File: src/rtl/mul_share_ctrl_if.sv
// Request/response bundle between two multiply clients, the consumer and the shared multiplier scheduler.
interface mul_share_ctrl_if #(
  parameter int unsigned W = 8
);
  logic           req0_valid;
  logic           req0_ready;
  logic [W-1:0]   req0_x;
  logic [W-1:0]   req0_y;
  logic           req1_valid;
  logic           req1_ready;
  logic [W-1:0]   req1_x;
  logic [W-1:0]   req1_y;
  logic           rsp_valid;
  logic           rsp_ready;
  logic           rsp_id;
  logic [2*W-1:0] rsp_res;

  modport master (
    output req0_valid, req0_x, req0_y,
    output req1_valid, req1_x, req1_y,
    output rsp_ready,
    input  req0_ready, req1_ready,
    input  rsp_valid, rsp_id, rsp_res
  );

  modport slave (
    input  req0_valid, req0_x, req0_y,
    input  req1_valid, req1_x, req1_y,
    input  rsp_ready,
    output req0_ready, req1_ready,
    output rsp_valid, rsp_id, rsp_res
  );
endinterface

File: src/rtl/mul_share_ctrl.sv
// Round-robin scheduler sharing one repeated-addition multiplier between two requesters.
module mul_share_ctrl #(
  parameter int unsigned W = 8
) (
  input  logic             clk,
  input  logic             reset,
  mul_share_ctrl_if.slave  bus,
  output logic             busy
);
  localparam int unsigned RW = 2 * W;

  typedef enum logic [1:0] {
    IDLE = 2'd0,
    RUN  = 2'd1,
    RESP = 2'd2
  } state_t;

  state_t          r_state;
  logic [RW-1:0]   r_acc;
  logic [W-1:0]    r_cnt;
  logic [W-1:0]    r_x;
  logic [W-1:0]    r_y;
  logic            r_id;
  logic            r_last_grant;
  logic            r_rsp_valid;
  logic            r_rsp_id;
  logic [RW-1:0]   r_rsp_res;
  logic            r_busy;

  logic            w_grant0;
  logic            w_grant1;
  logic            w_acc0;
  logic            w_acc1;

  // Lone requester wins outright; on contention the one not served last wins.
  assign w_grant0 = bus.req0_valid && (!bus.req1_valid || r_last_grant);
  assign w_grant1 = bus.req1_valid && (!bus.req0_valid || !r_last_grant);
  assign w_acc0   = (r_state == IDLE) && w_grant0;
  assign w_acc1   = (r_state == IDLE) && w_grant1;

  assign bus.req0_ready = w_acc0;
  assign bus.req1_ready = w_acc1;
  assign bus.rsp_valid  = r_rsp_valid;
  assign bus.rsp_id     = r_rsp_id;
  assign bus.rsp_res    = r_rsp_res;
  assign busy           = r_busy;

  always_ff @(posedge clk) begin
    if (reset) begin
      r_state      <= IDLE;
      r_acc        <= '0;
      r_cnt        <= '0;
      r_x          <= '0;
      r_y          <= '0;
      r_id         <= 1'b0;
      r_last_grant <= 1'b1;
      r_rsp_valid  <= 1'b0;
      r_rsp_id     <= 1'b0;
      r_rsp_res    <= '0;
      r_busy       <= 1'b0;
    end else begin
      case (r_state)
        IDLE: begin
          if (w_acc0 || w_acc1) begin
            r_x          <= w_acc0 ? bus.req0_x : bus.req1_x;
            r_y          <= w_acc0 ? bus.req0_y : bus.req1_y;
            r_id         <= w_acc1;
            r_last_grant <= w_acc1;
            r_acc        <= '0;
            r_cnt        <= '0;
            r_state      <= RUN;
            r_busy       <= 1'b1;
          end
        end
        RUN: begin
          if (r_cnt != r_y) begin
            r_acc <= r_acc + RW'(r_x);
            r_cnt <= r_cnt + W'(1);
          end else begin
            r_rsp_res   <= r_acc;
            r_rsp_id    <= r_id;
            r_rsp_valid <= 1'b1;
            r_state     <= RESP;
          end
        end
        RESP: begin
          if (bus.rsp_ready) begin
            r_rsp_valid <= 1'b0;
            r_state     <= IDLE;
            r_busy      <= 1'b0;
          end
        end
        default: begin
          r_state <= IDLE;
          r_busy  <= 1'b0;
        end
      endcase
    end
  end
endmodule
File: src/flat_wrapper.sv
// flat-port wrapper written by rule: the top's interface ports become plain ports
module mul_share_ctrl_flat 
#(
  parameter int unsigned W = 8
)
  (clk, reset, busy, bus_req0_valid, bus_req0_x, bus_req0_y, bus_req1_valid, bus_req1_x, bus_req1_y, bus_rsp_ready, bus_req0_ready, bus_req1_ready, bus_rsp_valid, bus_rsp_id, bus_rsp_res);
  mul_share_ctrl_if #(.W(W)) bus_i ();
  input  logic clk;
  input  logic reset;
  output logic busy;
  input wire logic [$bits(bus_i.req0_valid)-1:0] bus_req0_valid;
  input wire logic [$bits(bus_i.req0_x)-1:0] bus_req0_x;
  input wire logic [$bits(bus_i.req0_y)-1:0] bus_req0_y;
  input wire logic [$bits(bus_i.req1_valid)-1:0] bus_req1_valid;
  input wire logic [$bits(bus_i.req1_x)-1:0] bus_req1_x;
  input wire logic [$bits(bus_i.req1_y)-1:0] bus_req1_y;
  input wire logic [$bits(bus_i.rsp_ready)-1:0] bus_rsp_ready;
  output wire logic [$bits(bus_i.req0_ready)-1:0] bus_req0_ready;
  output wire logic [$bits(bus_i.req1_ready)-1:0] bus_req1_ready;
  output wire logic [$bits(bus_i.rsp_valid)-1:0] bus_rsp_valid;
  output wire logic [$bits(bus_i.rsp_id)-1:0] bus_rsp_id;
  output wire logic [$bits(bus_i.rsp_res)-1:0] bus_rsp_res;
  assign bus_i.req0_valid = bus_req0_valid;
  assign bus_i.req0_x = bus_req0_x;
  assign bus_i.req0_y = bus_req0_y;
  assign bus_i.req1_valid = bus_req1_valid;
  assign bus_i.req1_x = bus_req1_x;
  assign bus_i.req1_y = bus_req1_y;
  assign bus_i.rsp_ready = bus_rsp_ready;
  assign bus_req0_ready = bus_i.req0_ready;
  assign bus_req1_ready = bus_i.req1_ready;
  assign bus_rsp_valid = bus_i.rsp_valid;
  assign bus_rsp_id = bus_i.rsp_id;
  assign bus_rsp_res = bus_i.rsp_res;
  mul_share_ctrl #(.W(W)) u_core (.clk(clk), .reset(reset), .bus(bus_i), .busy(busy));
endmodule
File: config.mk
export PLATFORM = asap7
export DESIGN_NAME = mul_share_ctrl_flat
export DESIGN_NICKNAME = d
export VERILOG_FILES = /design/src/rtl/mul_share_ctrl_if.sv /design/src/rtl/mul_share_ctrl.sv /design/src/flat_wrapper.sv
export SDC_FILE = /design/constraint.sdc
export NUM_CORES = 1
export LEC_CHECK = 0
export ABC_AREA = 1
export BUFFER_PORTS_ARGS = -buffer_cell BUFx2_ASAP7_75t_R
export CAP_MARGIN = 20
export CORE_MARGIN = 1
export CORE_UTILIZATION = 48
export CORNER = WC
export CTS_CLUSTER_SIZE = 25
export DETAILED_ROUTE_END_ITERATION = 8
export GPL_ROUTABILITY_DRIVEN = 0
export PLACE_DENSITY = 0.84
export SLEW_MARGIN = 0
export SYNTH_ARGS = -nofsm -noshare
export SYNTH_HDL_FRONTEND = slang
export SYNTH_SLANG_ARGS = --single-unit
File: constraint.sdc
# times in ps, capacitances in fF
create_clock -name clk -period 430 [get_ports clk]
set_clock_uncertainty 5 [all_clocks]
set_input_delay 43 -clock clk [delete_from_list [all_inputs] [get_ports clk]]
set_output_delay 43 -clock clk [all_outputs]
set_load 0.5 [all_outputs]
After elaboration in Yosys (flattened, before gate mapping). Index checks and enable logic that the tools add are counted.

Bits of input ports: 37. Register bits after elaboration: 63.

Multiplexer cells: 17. Eq/ne operators: 7. Bitwise operators: 2. Add/subtract/negate cells: 2. Reduce and logical (&&, ||, !) cells: 19.

Operators by type and width (number): 16-bit 2-to-1 mux (2); 8-bit 2-to-1 mux (4); 16-bit one-hot mux with 2 select lines (1); 16-bit by 8-bit adder with 16-bit output (1); 8-bit one-hot mux with 2 select lines (1); 3-bit AND reduction (4); 8-bit by 1-bit adder with 8-bit output (second input constant) (1); 8-bit != test (1); 2-bit 2-to-1 mux (3); 2-bit != test (second input constant) (3); 2-bit one-hot mux with 3 select lines (1); 1-bit logical AND (4); 2-bit AND reduction (2); 2-bit nonzero test (2); 1-bit zero test (3); 1-bit logical OR (3); 1-bit 2-to-1 mux (3); 1-bit one-hot mux with 3 select lines (1); 2-bit by 1-bit equality test with 1-bit output (second input constant) (1); 2-bit equality test (second input constant) (1); 2-bit zero test (1); 2-bit by 1-bit != test with 1-bit output (second input constant) (1); 1-bit inverter (2); 1-bit one-hot mux with 2 select lines (1).

Depth between registers and ports, before layout. Gate-level depths: netlist of run 1.

Depth after elaboration: 7. Mapped depth: 10.

Worst setup path before layout of run 1. Ideal clock, no wire load.

Kind: register to register. Start point: register u_core.r_x[0]. End point: register u_core.r_acc[12]. Period minus slack after synthesis: 439.3 ps. Cell stages (with the launch flop): 10. Data required time: 396.5 ps. Data arrival time: 405.7 ps. Library setup time: 28.5 ps. Slack: -9.3 ps. Cells stage by stage: DFFHQNx1 > NOR2x1 > FAx1 > INVx1 > NAND3x1 > AOI21x1 > AOI21x1 > NOR3x2 > AO21x1 > NOR2x2.

Word-level cells in the longest chain between the ends: 3.

Ends and longest elaborated chain: start: declaration (RTL line mul_share_ctrl.sv:21) `logic [W-1:0] r_x;`; start signal: assignment (RTL line mul_share_ctrl.sv:65) `r_x <= w_acc0 ? bus.req0_x : bus.req1_x;`; 16-bit by 8-bit adder with 16-bit output (RTL line mul_share_ctrl.sv:77) `r_acc <= r_acc + RW'(r_x);`; 16-bit 2-to-1 mux (RTL line mul_share_ctrl.sv:76) `if (r_cnt != r_y) begin`; 16-bit one-hot mux with 2 select lines (RTL line mul_share_ctrl.sv:62) `case (r_state)`; end signal: assignment (RTL line mul_share_ctrl.sv:77); end: declaration (RTL line mul_share_ctrl.sv:19) `logic [RW-1:0] r_acc;`.

Every way passes these cells. The select of a mux whose other input is x is not followed. A chain may end at the register's enable or synchronous reset.

Final worst setup path of run 1.
Start point: register u_core.r_acc[0]. End point: register u_core.r_acc[14].

Word-level cells in the longest chain between the ends: 3.

Ends and longest elaborated chain (RTL line): 16-bit by 8-bit adder with 16-bit output (mul_share_ctrl.sv:77); 16-bit 2-to-1 mux (mul_share_ctrl.sv:76); 16-bit one-hot mux with 2 select lines (mul_share_ctrl.sv:62).

Every way passes these cells. The select of a mux whose other input is x is not followed.

==> impl_metrics.env, run 1 <==
export IMPL_outcome="finished, violations left"
export IMPL_violations="negative setup slack"
export IMPL_io_pins=58
export IMPL_final_antenna_net_count=0
export IMPL_portBuffers=57
export IMPL_grt_use_m2_pct=17.7
export IMPL_worstReg2RegStart="u_core.r_acc[0]$_SDFFE_PP0P_"
export IMPL_ys_top_cells_by_area="DFFHQNx1 (33%), OA21x2 (13%), NOR2x1 (8.2%)"
export IMPL_grt_pass1_wl_mm=1.69
export IMPL_core_um2=113
export IMPL_route_m3_wl_um=503
export IMPL_diodes=0
export IMPL_powerDensity_nw_per_um2=6210
export IMPL_htreeDepth=3
export IMPL_post_route_drc_count=0
export IMPL_power_w=0.000412
export IMPL_leakagePower_nw=850
export IMPL_fin_ws_ps=-1.80
export IMPL_netlist_area_um2=55.2
export IMPL_gr_usage_m4_pct=2.56
export IMPL_end_kind="flip-flop"
export IMPL_synth_area_per_cell_um2=0.122
export IMPL_dp_worst_setup_slack_ps=-3.65
export IMPL_slew_viol_final=0
export IMPL_fmax_mhz=2320
export IMPL_busiest_layer="M2"
export IMPL_layout_worst_path_cycle_share_pct=100
export IMPL_r2r_cells=10
export IMPL_cts_sinks=63
export IMPL_cts_buffers=9
export IMPL_worstMarginPinSlew_ps=158
export IMPL_m4_length_um=106
export IMPL_critPathLaunch="u_core.r_acc[0]$_SDFFE_PP0P_"
export IMPL_grt_pass1_vias=3786
export IMPL_fin_nets=598
export IMPL_ir_worst_vdd_v=0.00235
export IMPL_use_m3_pct=15.6
export IMPL_final_core_utilization_pct=58.9
export IMPL_worstPathMaxFanout=3
export IMPL_rows=39
export IMPL_ys_flop_type="DFFHQNx1"
export IMPL_fin_crit_ps=432
export IMPL_required_ps=493
export IMPL_synth_most_common_cell="OA21x2"
export IMPL_yosysUniqueCellTypes=27
export IMPL_setup_viol=2
export IMPL_track_usage_pct=7.91
export IMPL_clkLatencyLatePin_ps=90
export IMPL_routed_wl_mm=1.05
export IMPL_grt_max_degree=36
export IMPL_cp_arrival_ps=495
export IMPL_critPathKind="flip-flop to flip-flop"
export IMPL_detail_route_vias_per_cell=6.23
export IMPL_startpoint_type="flip-flop"
export IMPL_drv_cap=0
export IMPL_min_path_type="primary input to flip-flop"
export IMPL_dr_pass1_iters=3
export IMPL_initial_core_util_pct=49.1
export IMPL_cp_endpoint="u_core.r_acc[14]$_SDFFE_PP0P_"
export IMPL_drt_iter0_markers=64
export IMPL_rsz0062_at_grt="yes"
export IMPL_clockRootBuffer="BUFx4"
export IMPL_regToRegSetupSlack_ps=-2
export IMPL_ys_top_cells_by_count="OA21x2 (68), INVx1 (66), DFFHQNx1 (63)"
export IMPL_clkTransAtPathRegs_ps=32
export IMPL_synth_seq_cells=63
export IMPL_drive_above_1_share_pct=41.4
export IMPL_clock_path_buffers=2
export IMPL_cts_tree="built"
export IMPL_syn2layout_area_growth_pct=20.0
export IMPL_slew_headroom_pct=50.6
export IMPL_yosys_warnings=1
export IMPL_dieArea_um2=162
export IMPL_hold_viol=0
export IMPL_dp_hpwl_um=812
export IMPL_wl_m2_um=409
export IMPL_die_w_um=12.7
export IMPL_ys_seq_area_share_pct=33.3
export IMPL_synth_top_area_share_pct=33.3
export IMPL_synth_cells=453
export IMPL_routedWlPerCell_um=1.63
export IMPL_synth_fp_nets=491
export IMPL_die_h_um=12.7
export IMPL_synth_top_cell_by_area="DFFHQNx1"
export IMPL_synthArstFlopShare_pct=0
export IMPL_overflow=0
export IMPL_r2r_end="u_core.r_acc[14]$_SDFFE_PP0P_"
export IMPL_vias=4007
layout make-up:
type,instances,area (um^2)
Inverter,67,2.99
Timing Repair Buffer,112,8.47
Fill cell,584,46.3
Clock inverter,2,0.146
Multi-Input combinational cell,307,32.5
Sequential cell,63,18.4
Clock buffer,14,1.55
Tap cell,78,2.27
sequential cells by signal, indices dropped and copies added (netlist names):
name and flops:
u_core.r_y 8, u_core.r_state 2, u_core.bus.rsp_valid 1, u_core.bus.rsp_res 16
u_core.r_id 1, u_core.r_x 8, u_core.r_cnt 8, u_core.busy 1
u_core.bus.rsp_id 1, u_core.r_last_grant 1, u_core.r_acc 16
layout by cell type, fill, tap and decap left out:
master	instances
AND2x2	11
AND3x1	9
AND4x1	1
AO21x1	27
AOI211x1	1
AOI21x1	30
BUFx10	2
BUFx2	106
BUFx3	6
BUFx4	9
BUFx6f	3
DFFHQNx1	63
FAx1	1
INVx1	66
INVx3	2
INVx5	1
NAND2x1	42
NAND2x2	1
NAND3x1	7
NOR2x1	52
NOR2x2	2
NOR3x2	1
OA211x2	3
OA21x2	68
OAI21x1	19
OR3x1	5
OR4x1	1
XNOR2x2	13
XOR2x1	7
XOR2x2	6
worst min path at each step:
stage                             startpoint                              to  slack [ps]  depth (start not counted)
floorplan                              reset  u_core.bus.rsp_id$_SDFFE_PP0P_          51                          2
global placement    u_core.r_id$_SDFFE_PP0P_  u_core.bus.rsp_id$_SDFFE_PP0P_          76                          1
detailed placement  u_core.r_id$_SDFFE_PP0P_  u_core.bus.rsp_id$_SDFFE_PP0P_          77                          1
CTS                            bus_req0_y[5]      u_core.r_y[5]$_SDFFE_PP0P_          14                          3
global route                   bus_req0_y[5]      u_core.r_y[5]$_SDFFE_PP0P_          10                          3
finish                         bus_req0_y[5]      u_core.r_y[5]$_SDFFE_PP0P_          15                          3
worst max-delay path, cell delays in order (launching register included):
cell      delay (ps)
DFFHQNx1          90
NOR2x1            31
FAx1              48
INVx1             43
NAND3x1           29
AOI21x1           27
AOI21x1           39
OAI21x1           31
NAND2x1           29
OAI21x1           19
NOR2x1            17
logic make-up after synthesis:
| family | share of synthesized area (%) |
|---|---|
| AO/OA/AOI/OAI | 28.1 |
| XOR/XNOR | 7.73 |
| adder cells (fa/ha/maj) | 0.370 |
| buffers and inverters | 8.08 |
| flip-flops | 33.3 |
| AND/OR/NAND/NOR | 22.4 |
repair_timing:
item / in CTS / in global routing
hold buffers: 2 / 0
hold endpoints to repair: 1 / 0
setup buffers: 2 / 13
setup endpoints to repair: 19 / 27
gates cloned: 0 / 2
gates resized for setup: 1 / 9
pin swaps: 1 / 7
routing by layer:
metal	part of all wire, %	up-vias
M3	48	204
M5	2.6	0
M6	0	0
M4	10	32
M7	0	-
M2	39	2115
M1	-	1656
metrics by stage:
| stage | std cells | hold WS [ps] | instance area (um^2) | TNS, ps |
|---|---|---|---|---|
| 2_1_floorplan | 453 | 51.2 | 55.2 | -16.9 |
| 3_3_place_gp | 608 | 76.4 | 62.9 | 0 |
| 3_5_place_dp | 608 | 77.2 | 62.9 | -25.1 |
| 4_1_cts | 628 | 13.7 | 64.9 | -2.41 |
| 5_1_grt | 643 | 9.74 | 66.3 | -49.8 |
| 6_report | 643 | 15.2 | 66.3 | -2.61 |
power by group:
| part | leakage [nW] | total (W) | internal, W | switching (W) |
|---|---|---|---|---|
| Sequential | 167 | 0.000170 | 0.000158 | 0.0000119 |
| Clock | 28.3 | 0.0000979 | 0.0000513 | 0.0000466 |
| Combinational | 655 | 0.000143 | 0.0000714 | 0.0000713 |
Power figures use the tool's default switching activity.
==> run 2: changes to the inputs <==
Settings changed: CORE_ASPECT_RATIO set to 0.6.
==> impl_metrics.env, run 2 (same netlist as run 1, synthesis figures left out) <==
export IMPL_outcome="finished, violations left"
export IMPL_violations="negative setup slack"
export IMPL_final_cells=619
export IMPL_path_cells="NOR2x1 > FAx1 > INVx1 > NAND3x1 > AOI21x1 > AOI21x1 > OAI21x1 > BUFx2 > NAND3x1 > AOI21x1"
export IMPL_final_core_utilization_pct=58.7
export IMPL_required_ps=493
export IMPL_dieArea_um2=163
export IMPL_clockRootBuffer="BUFx4"
export IMPL_io_pins=58
export IMPL_initial_core_util_pct=49.5
export IMPL_fin_crit_ps=433
export IMPL_pwr_share_seq_pct=40.2
export IMPL_fin_nets=592
export IMPL_critPathTopFamily="compound AO/OA/AOI/OAI gates"
export IMPL_core_um2=112
export IMPL_worst_path_max_delay_cell="DFFHQNx1"
export IMPL_drive_above_1_share_pct=41.3
export IMPL_die_w_um=15.8
export IMPL_m4_length_um=135
export IMPL_fmax_mhz=2310
export IMPL_path_depth=10
export IMPL_fin_ws_ps=-3.05
export IMPL_crit_top_cell="AOI21x1"
export IMPL_end_kind="flip-flop"
export IMPL_worstReg2RegStart="u_core.r_x[0]$_SDFFE_PP0P_"
export IMPL_p_clk_share_pct=26.0
export IMPL_min_path_type="primary input to flip-flop"
export IMPL_rows=30
export IMPL_layout_commonest_cell="BUFx2"
export IMPL_diodes=0
export IMPL_layout_worst_path_cycle_share_pct=101
export IMPL_post_route_drc_count=0
export IMPL_syn2layout_area_growth_pct=18.6
export IMPL_cts_buffers=9
export IMPL_grt_pass1_vias=3741
export IMPL_routedWlPerCell_um=1.79
export IMPL_clkLatencyLatePin_ps=91
export IMPL_grt_max_degree=30
export IMPL_cp_arrival_ps=496
export IMPL_critPathLaunch="u_core.r_x[0]$_SDFFE_PP0P_"
export IMPL_r2r_end="u_core.r_acc[10]$_SDFFE_PP0P_"
export IMPL_r2r_cells=10
export IMPL_p_sw_w=0.000132
export IMPL_portBuffers=57
export IMPL_switching_share_pct=31.2
export IMPL_combPwrFrac_pct=33.8
export IMPL_routed_wl_mm=1.11
export IMPL_critPathKind="flip-flop to flip-flop"
export IMPL_overflow=0
export IMPL_regToRegSetupSlack_ps=-3
export IMPL_clock_path_buffers=2
export IMPL_dp_hpwl_um=887
export IMPL_path_buf_inv=2
export IMPL_clkTransAtPathRegs_ps=33
export IMPL_hold_viol=0
export IMPL_top_layer="M5"
export IMPL_dpl_cell_count=591
export IMPL_worstPathMaxFanout=3
export IMPL_worstMarginPinSlew_ps=171
export IMPL_track_usage_pct=8.52
export IMPL_grt_pass1_wl_mm=1.78
export IMPL_setup_viol=2
export IMPL_startpoint_type="flip-flop"
export IMPL_fillers=533
export IMPL_dr_pass1_iters=4
export IMPL_slowest_delay_ps=89
export IMPL_cts_tree="built"
export IMPL_vias=3994
export IMPL_slew_viol_final=0
export IMPL_rsz0062_at_grt="yes"
export IMPL_hold_start="bus_rsp_ready"
export IMPL_dp_worst_setup_slack_ps=-2.33
export IMPL_wl_m2_um=484
export IMPL_cts_sinks=63
export IMPL_final_cell_mix="BUFx2 (102), OA21x2 (68), INVx1 (64)"
export IMPL_multi_input_area_um2=32.4
export IMPL_drv_cap=0
export IMPL_drt_iter0_markers=55
export IMPL_ir_worst_vdd_v=0.00228
export IMPL_die_h_um=10.3
export IMPL_powerDensity_nw_per_um2=6470
export IMPL_route_m3_wl_um=467
export IMPL_detail_route_vias_per_cell=6.45
export IMPL_slew_headroom_pct=46.5
export IMPL_final_antenna_net_count=0
export IMPL_cp_endpoint="u_core.r_acc[10]$_SDFFE_PP0P_"
export IMPL_htreeDepth=3
export IMPL_regArea_um2=18.4
export IMPL_leakagePower_nw=839
export IMPL_p_int_w=0.000290
==> run 2: routing by layer <==
layer | global-route usage (%) | up-vias
M2 | 21.5 | 2103
M1 | - | 1645
M6 | 0 | 0
M7 | 0 | -
M4 | 3.91 | 29
M5 | 1.61 | 0
M3 | 14.8 | 217
==> run 2: worst min-delay path: stages <==
cell     delay [ps]
BUFx2            20
BUFx2            25
AO21x1           28
AOI21x1          15
==> run 2: worst min-delay path by stage <==
stage | cells after the start | to | slack [ps]
2_1_floorplan | 2 | u_core.bus.rsp_id$_SDFFE_PP0P_ | 51
3_3_place_gp | 1 | u_core.bus.rsp_res[15]$_SDFFE_PP0P_ | 82
3_5_place_dp | 1 | u_core.bus.rsp_res[15]$_SDFFE_PP0P_ | 85
4_1_cts | 4 | u_core.bus.rsp_valid$_SDFFE_PP0P_ | 10
5_1_grt | 3 | u_core.r_x[2]$_SDFFE_PP0P_ | 10
6_report | 4 | u_core.bus.rsp_valid$_SDFFE_PP0P_ | 12
==> run 2: cell type report <==
type	instances	area share, %
clock buffers	15	2.83
clock inverters	1	0.111
inverters	67	4.58
multi-input cells	306	49.4
flip-flops and latches	63	28.0
well taps	60	2.67
repair buffers	107	12.3
==> run 2: repair_timing <==
item | CTS | global route
gates resized for setup | 3 | 6
setup buffers | 3 | 8
hold endpoints to repair | 1 | 0
setup endpoints to repair | 19 | 17
hold buffers | 1 | 0
pin swaps | 0 | 8
==> run 2: power groups by stage <==
stage               registers, W  logic [W]  clock network (W)
floorplan               0.000175   0.000112                  0
global placement        0.000175   0.000137                  0
detailed placement      0.000176   0.000138                  0
CTS                     0.000171   0.000140           0.000111
global route            0.000171   0.000150           0.000115
finish                  0.000170   0.000143           0.000110
==> run 2: metrics by stage <==
step / area, um^2 / hold slack [ps] / total power, W / setup TNS (ps)
2_1_floorplan: 55.2 / 51.2 / 0.000288 / -16.9
3_3_place_gp: 62.6 / 82.2 / 0.000312 / 0
3_5_place_dp: 62.6 / 84.5 / 0.000314 / -22.6
4_1_cts: 64.8 / 10.4 / 0.000421 / 0
5_1_grt: 65.5 / 9.52 / 0.000436 / -49.2
6_report: 65.5 / 12.5 / 0.000424 / -4.49
==> run 3: changes to the inputs <==
Settings changed: ABC_AREA 1 to not set, REMOVE_ABC_BUFFERS set to 1.
==> impl_metrics.env, run 3 <==
export IMPL_outcome="finished, violations left"
export IMPL_violations="negative setup slack"
export IMPL_final_cells=577
export IMPL_die_w_um=15.6
export IMPL_required_ps=511
export IMPL_ys_seq_area_share_pct=34.7
export IMPL_fin_ws_ps=-42.3
export IMPL_final_cell_mix="BUFx2 (113), DFFHQNx1 (63), INVx1 (54)"
export IMPL_routed_wl_mm=1.10
export IMPL_synth_comb_area_leader="compound AO/OA/AOI/OAI gates"
export IMPL_synthAdderAreaFrac_pct=0.880
export IMPL_final_core_utilization_pct=60.9
export IMPL_core_um2=106
export IMPL_drt_iter0_markers=69
export IMPL_critPathTopFamily="compound AO/OA/AOI/OAI gates"
export IMPL_synth_xor_area_share_pct=6.44
export IMPL_grt_pass1_wl_mm=1.68
export IMPL_ys_top_cells_by_area="DFFHQNx1 (35%), OA211x2 (8.8%), AOI211x1 (5.9%)"
export IMPL_layout_commonest_cell="BUFx2"
export IMPL_synth_compound_area_share_pct=27.4
export IMPL_fillers=513
export IMPL_clkTransAtPathRegs_ps=33
export IMPL_end_kind="flip-flop"
export IMPL_track_usage_pct=8.38
export IMPL_synth_seq_cells=63
export IMPL_dp_worst_setup_slack_ps=-41.3
export IMPL_yosysUniqueCellTypes=41
export IMPL_startpoint_type="flip-flop"
export IMPL_worstPathMaxFanout=3
export IMPL_ys_flop_type="DFFHQNx1"
export IMPL_initial_core_util_pct=50.2
export IMPL_die_h_um=10.1
export IMPL_synth_most_common_cell="DFFHQNx1"
export IMPL_grt_pass1_vias=3652
export IMPL_fmax_mhz=2120
export IMPL_final_antenna_net_count=0
export IMPL_cts_buffers=9
export IMPL_cp_arrival_ps=553
export IMPL_post_route_drc_count=0
export IMPL_worst_path_max_delay_cell="DFFHQNx1"
export IMPL_clock_path_buffers=2
export IMPL_fin_nets=552
export IMPL_fin_crit_ps=472
export IMPL_layout_worst_path_cycle_share_pct=110
export IMPL_hold_viol=0
export IMPL_min_path_type="primary input to flip-flop"
export IMPL_io_pins=58
export IMPL_synth_cells=414
export IMPL_portBuffers=57
export IMPL_dpl_cell_count=546
export IMPL_drv_cap=0
export IMPL_slew_viol_final=0
export IMPL_clockRootBuffer="BUFx4"
export IMPL_routedWlPerCell_um=1.90
export IMPL_netlist_area_um2=53.0
export IMPL_cts_sinks=63
export IMPL_ir_worst_vdd_v=0.00182
export IMPL_dr_pass1_iters=4
export IMPL_diodes=0
export IMPL_yosys_warnings=1
export IMPL_vias=3999
export IMPL_path_cells="NOR2x1 > FAx1 > OAI21x1 > AO221x1 > AO32x1 > OA211x2 > AO21x1 > OA211x2"
export IMPL_slew_headroom_pct=28.1
export IMPL_rsz0062_at_grt="yes"
export IMPL_path_buf_inv=0
export IMPL_ys_top_cells_by_count="DFFHQNx1 (63), INVx1 (54), OA211x2 (40)"
export IMPL_clkLatencyLatePin_ps=91
export IMPL_holdWs_ps=7.39
export IMPL_cts_tree="built"
export IMPL_synth_area_per_cell_um2=0.128
export IMPL_crit_top_cell="OA211x2"
export IMPL_setup_viol=23
export IMPL_syn2layout_area_growth_pct=21.5
export IMPL_htreeDepth=3
export IMPL_rows=29
export IMPL_drive_above_1_share_pct=50.1
export IMPL_powerDensity_nw_per_um2=6320
export IMPL_overflow=0
export IMPL_dp_hpwl_um=790
export IMPL_synth_simple_area_share_pct=19.5
export IMPL_worstMarginPinSlew_ps=230
export IMPL_detail_route_vias_per_cell=6.93
export IMPL_synth_top_cell_by_area="DFFHQNx1"
export IMPL_synthArstFlopShare_pct=0
export IMPL_fin_tns_setup_ps=-296
export IMPL_slowest_delay_ps=89
export IMPL_synth_top_area_share_pct=34.7
export IMPL_dieArea_um2=158
export IMPL_critPathKind="flip-flop to flip-flop"
export IMPL_grt_max_degree=34
export IMPL_leakagePower_nw=842
-- run 3: cell count changes after synthesis, moves of 6 or more --
cell,before,now
NAND3x1,7,1
XOR2x1,7,0
XNOR2x2,13,7
INVx1,66,54
NOR2x1,52,12
OR3x1,5,17
AOI21x1,30,7
OA211x2,3,40
BUFx2,10,37
AOI211x1,1,18
OAI21x1,19,9
OA21x2,68,10
-- run 3: final cells by class --
type | instances | area (um^2) | share of cell area [%]
inverters | 54 | 2.36 | 3.67
flip-flops and latches | 63 | 18.4 | 28.5
clock buffers | 13 | 1.65 | 2.56
clock inverters | 3 | 0.248 | 0.385
repair buffers | 132 | 10.7 | 16.7
multi-input cells | 254 | 29.3 | 45.6
well taps | 58 | 1.69 | 2.63
-- run 3: worst paths after layout --
path	startpoint	endpoint	slack, ps	cells past startpoint
worst max-delay path	u_core.r_acc[0]$_SDFFE_PP0P_	u_core.r_acc[10]$_SDFFE_PP0P_	-42	8
worst min-delay path	bus_req1_y[7]	u_core.r_y[7]$_SDFFE_PP0P_	7	4
worst max register to register	u_core.r_acc[0]$_SDFFE_PP0P_	u_core.r_acc[10]$_SDFFE_PP0P_	-42	8
worst min register to register	u_core.r_x[7]$_SDFFE_PP0P_	u_core.r_x[7]$_SDFFE_PP0P_	98	1
-- run 3: metrics by stage --
stage	cell area [um^2]	power (W)
2_1_floorplan	49.5	0.000247
3_3_place_gp	60.1	0.000285
3_5_place_dp	60.1	0.000287
4_1_cts	63.0	0.000399
5_1_grt	64.4	0.000419
6_report	64.4	0.000407
-- run 3: repair_timing --
action                                  in CTS  in global routing
gates cloned                                 0                  2
gates resized for setup                     16                 14
endpoints found under the setup margin      22                 30
endpoints found under the hold margin        2                  0
pin swaps                                    6                 12
setup buffers                                4                  8
hold buffers                                 1                  0
-- run 3: cells by family after synthesis --
kind of cell | Yosys count
simple gates | 112
flops | 63
xor+xnor | 21
fa+ha+maj | 3
buf+inv | 98
compound gates | 117
-- run 3: power breakdown --
part,leakage (nW),total (W),internal (W),switching (W)
clock,33.4,0.000109,0.0000581,0.0000506
combinational,641,0.000135,0.0000702,0.0000638
sequential,167,0.000164,0.000156,0.00000737
total,842,0.000407,0.000284,0.000122
-- run 3: per-layer routing --
layer,GRT usage [%],vias up,routed length (um)
M1,-,1586,-
M7,0,-,0
M6,0,0,0
M4,3.41,38,117
M3,15.2,267,497
M5,2.54,0,31
M2,19.8,2108,450
-- run 3: worst register-to-register path, delay by kind of cell, from the launching register on --
kind / cells / stage delay (ps)
AO/OA/AOI/OAI: 6 / 291
AND/OR/NAND/NOR: 1 / 28
flip-flops: 1 / 89
adder cells (fa/ha/maj): 1 / 53
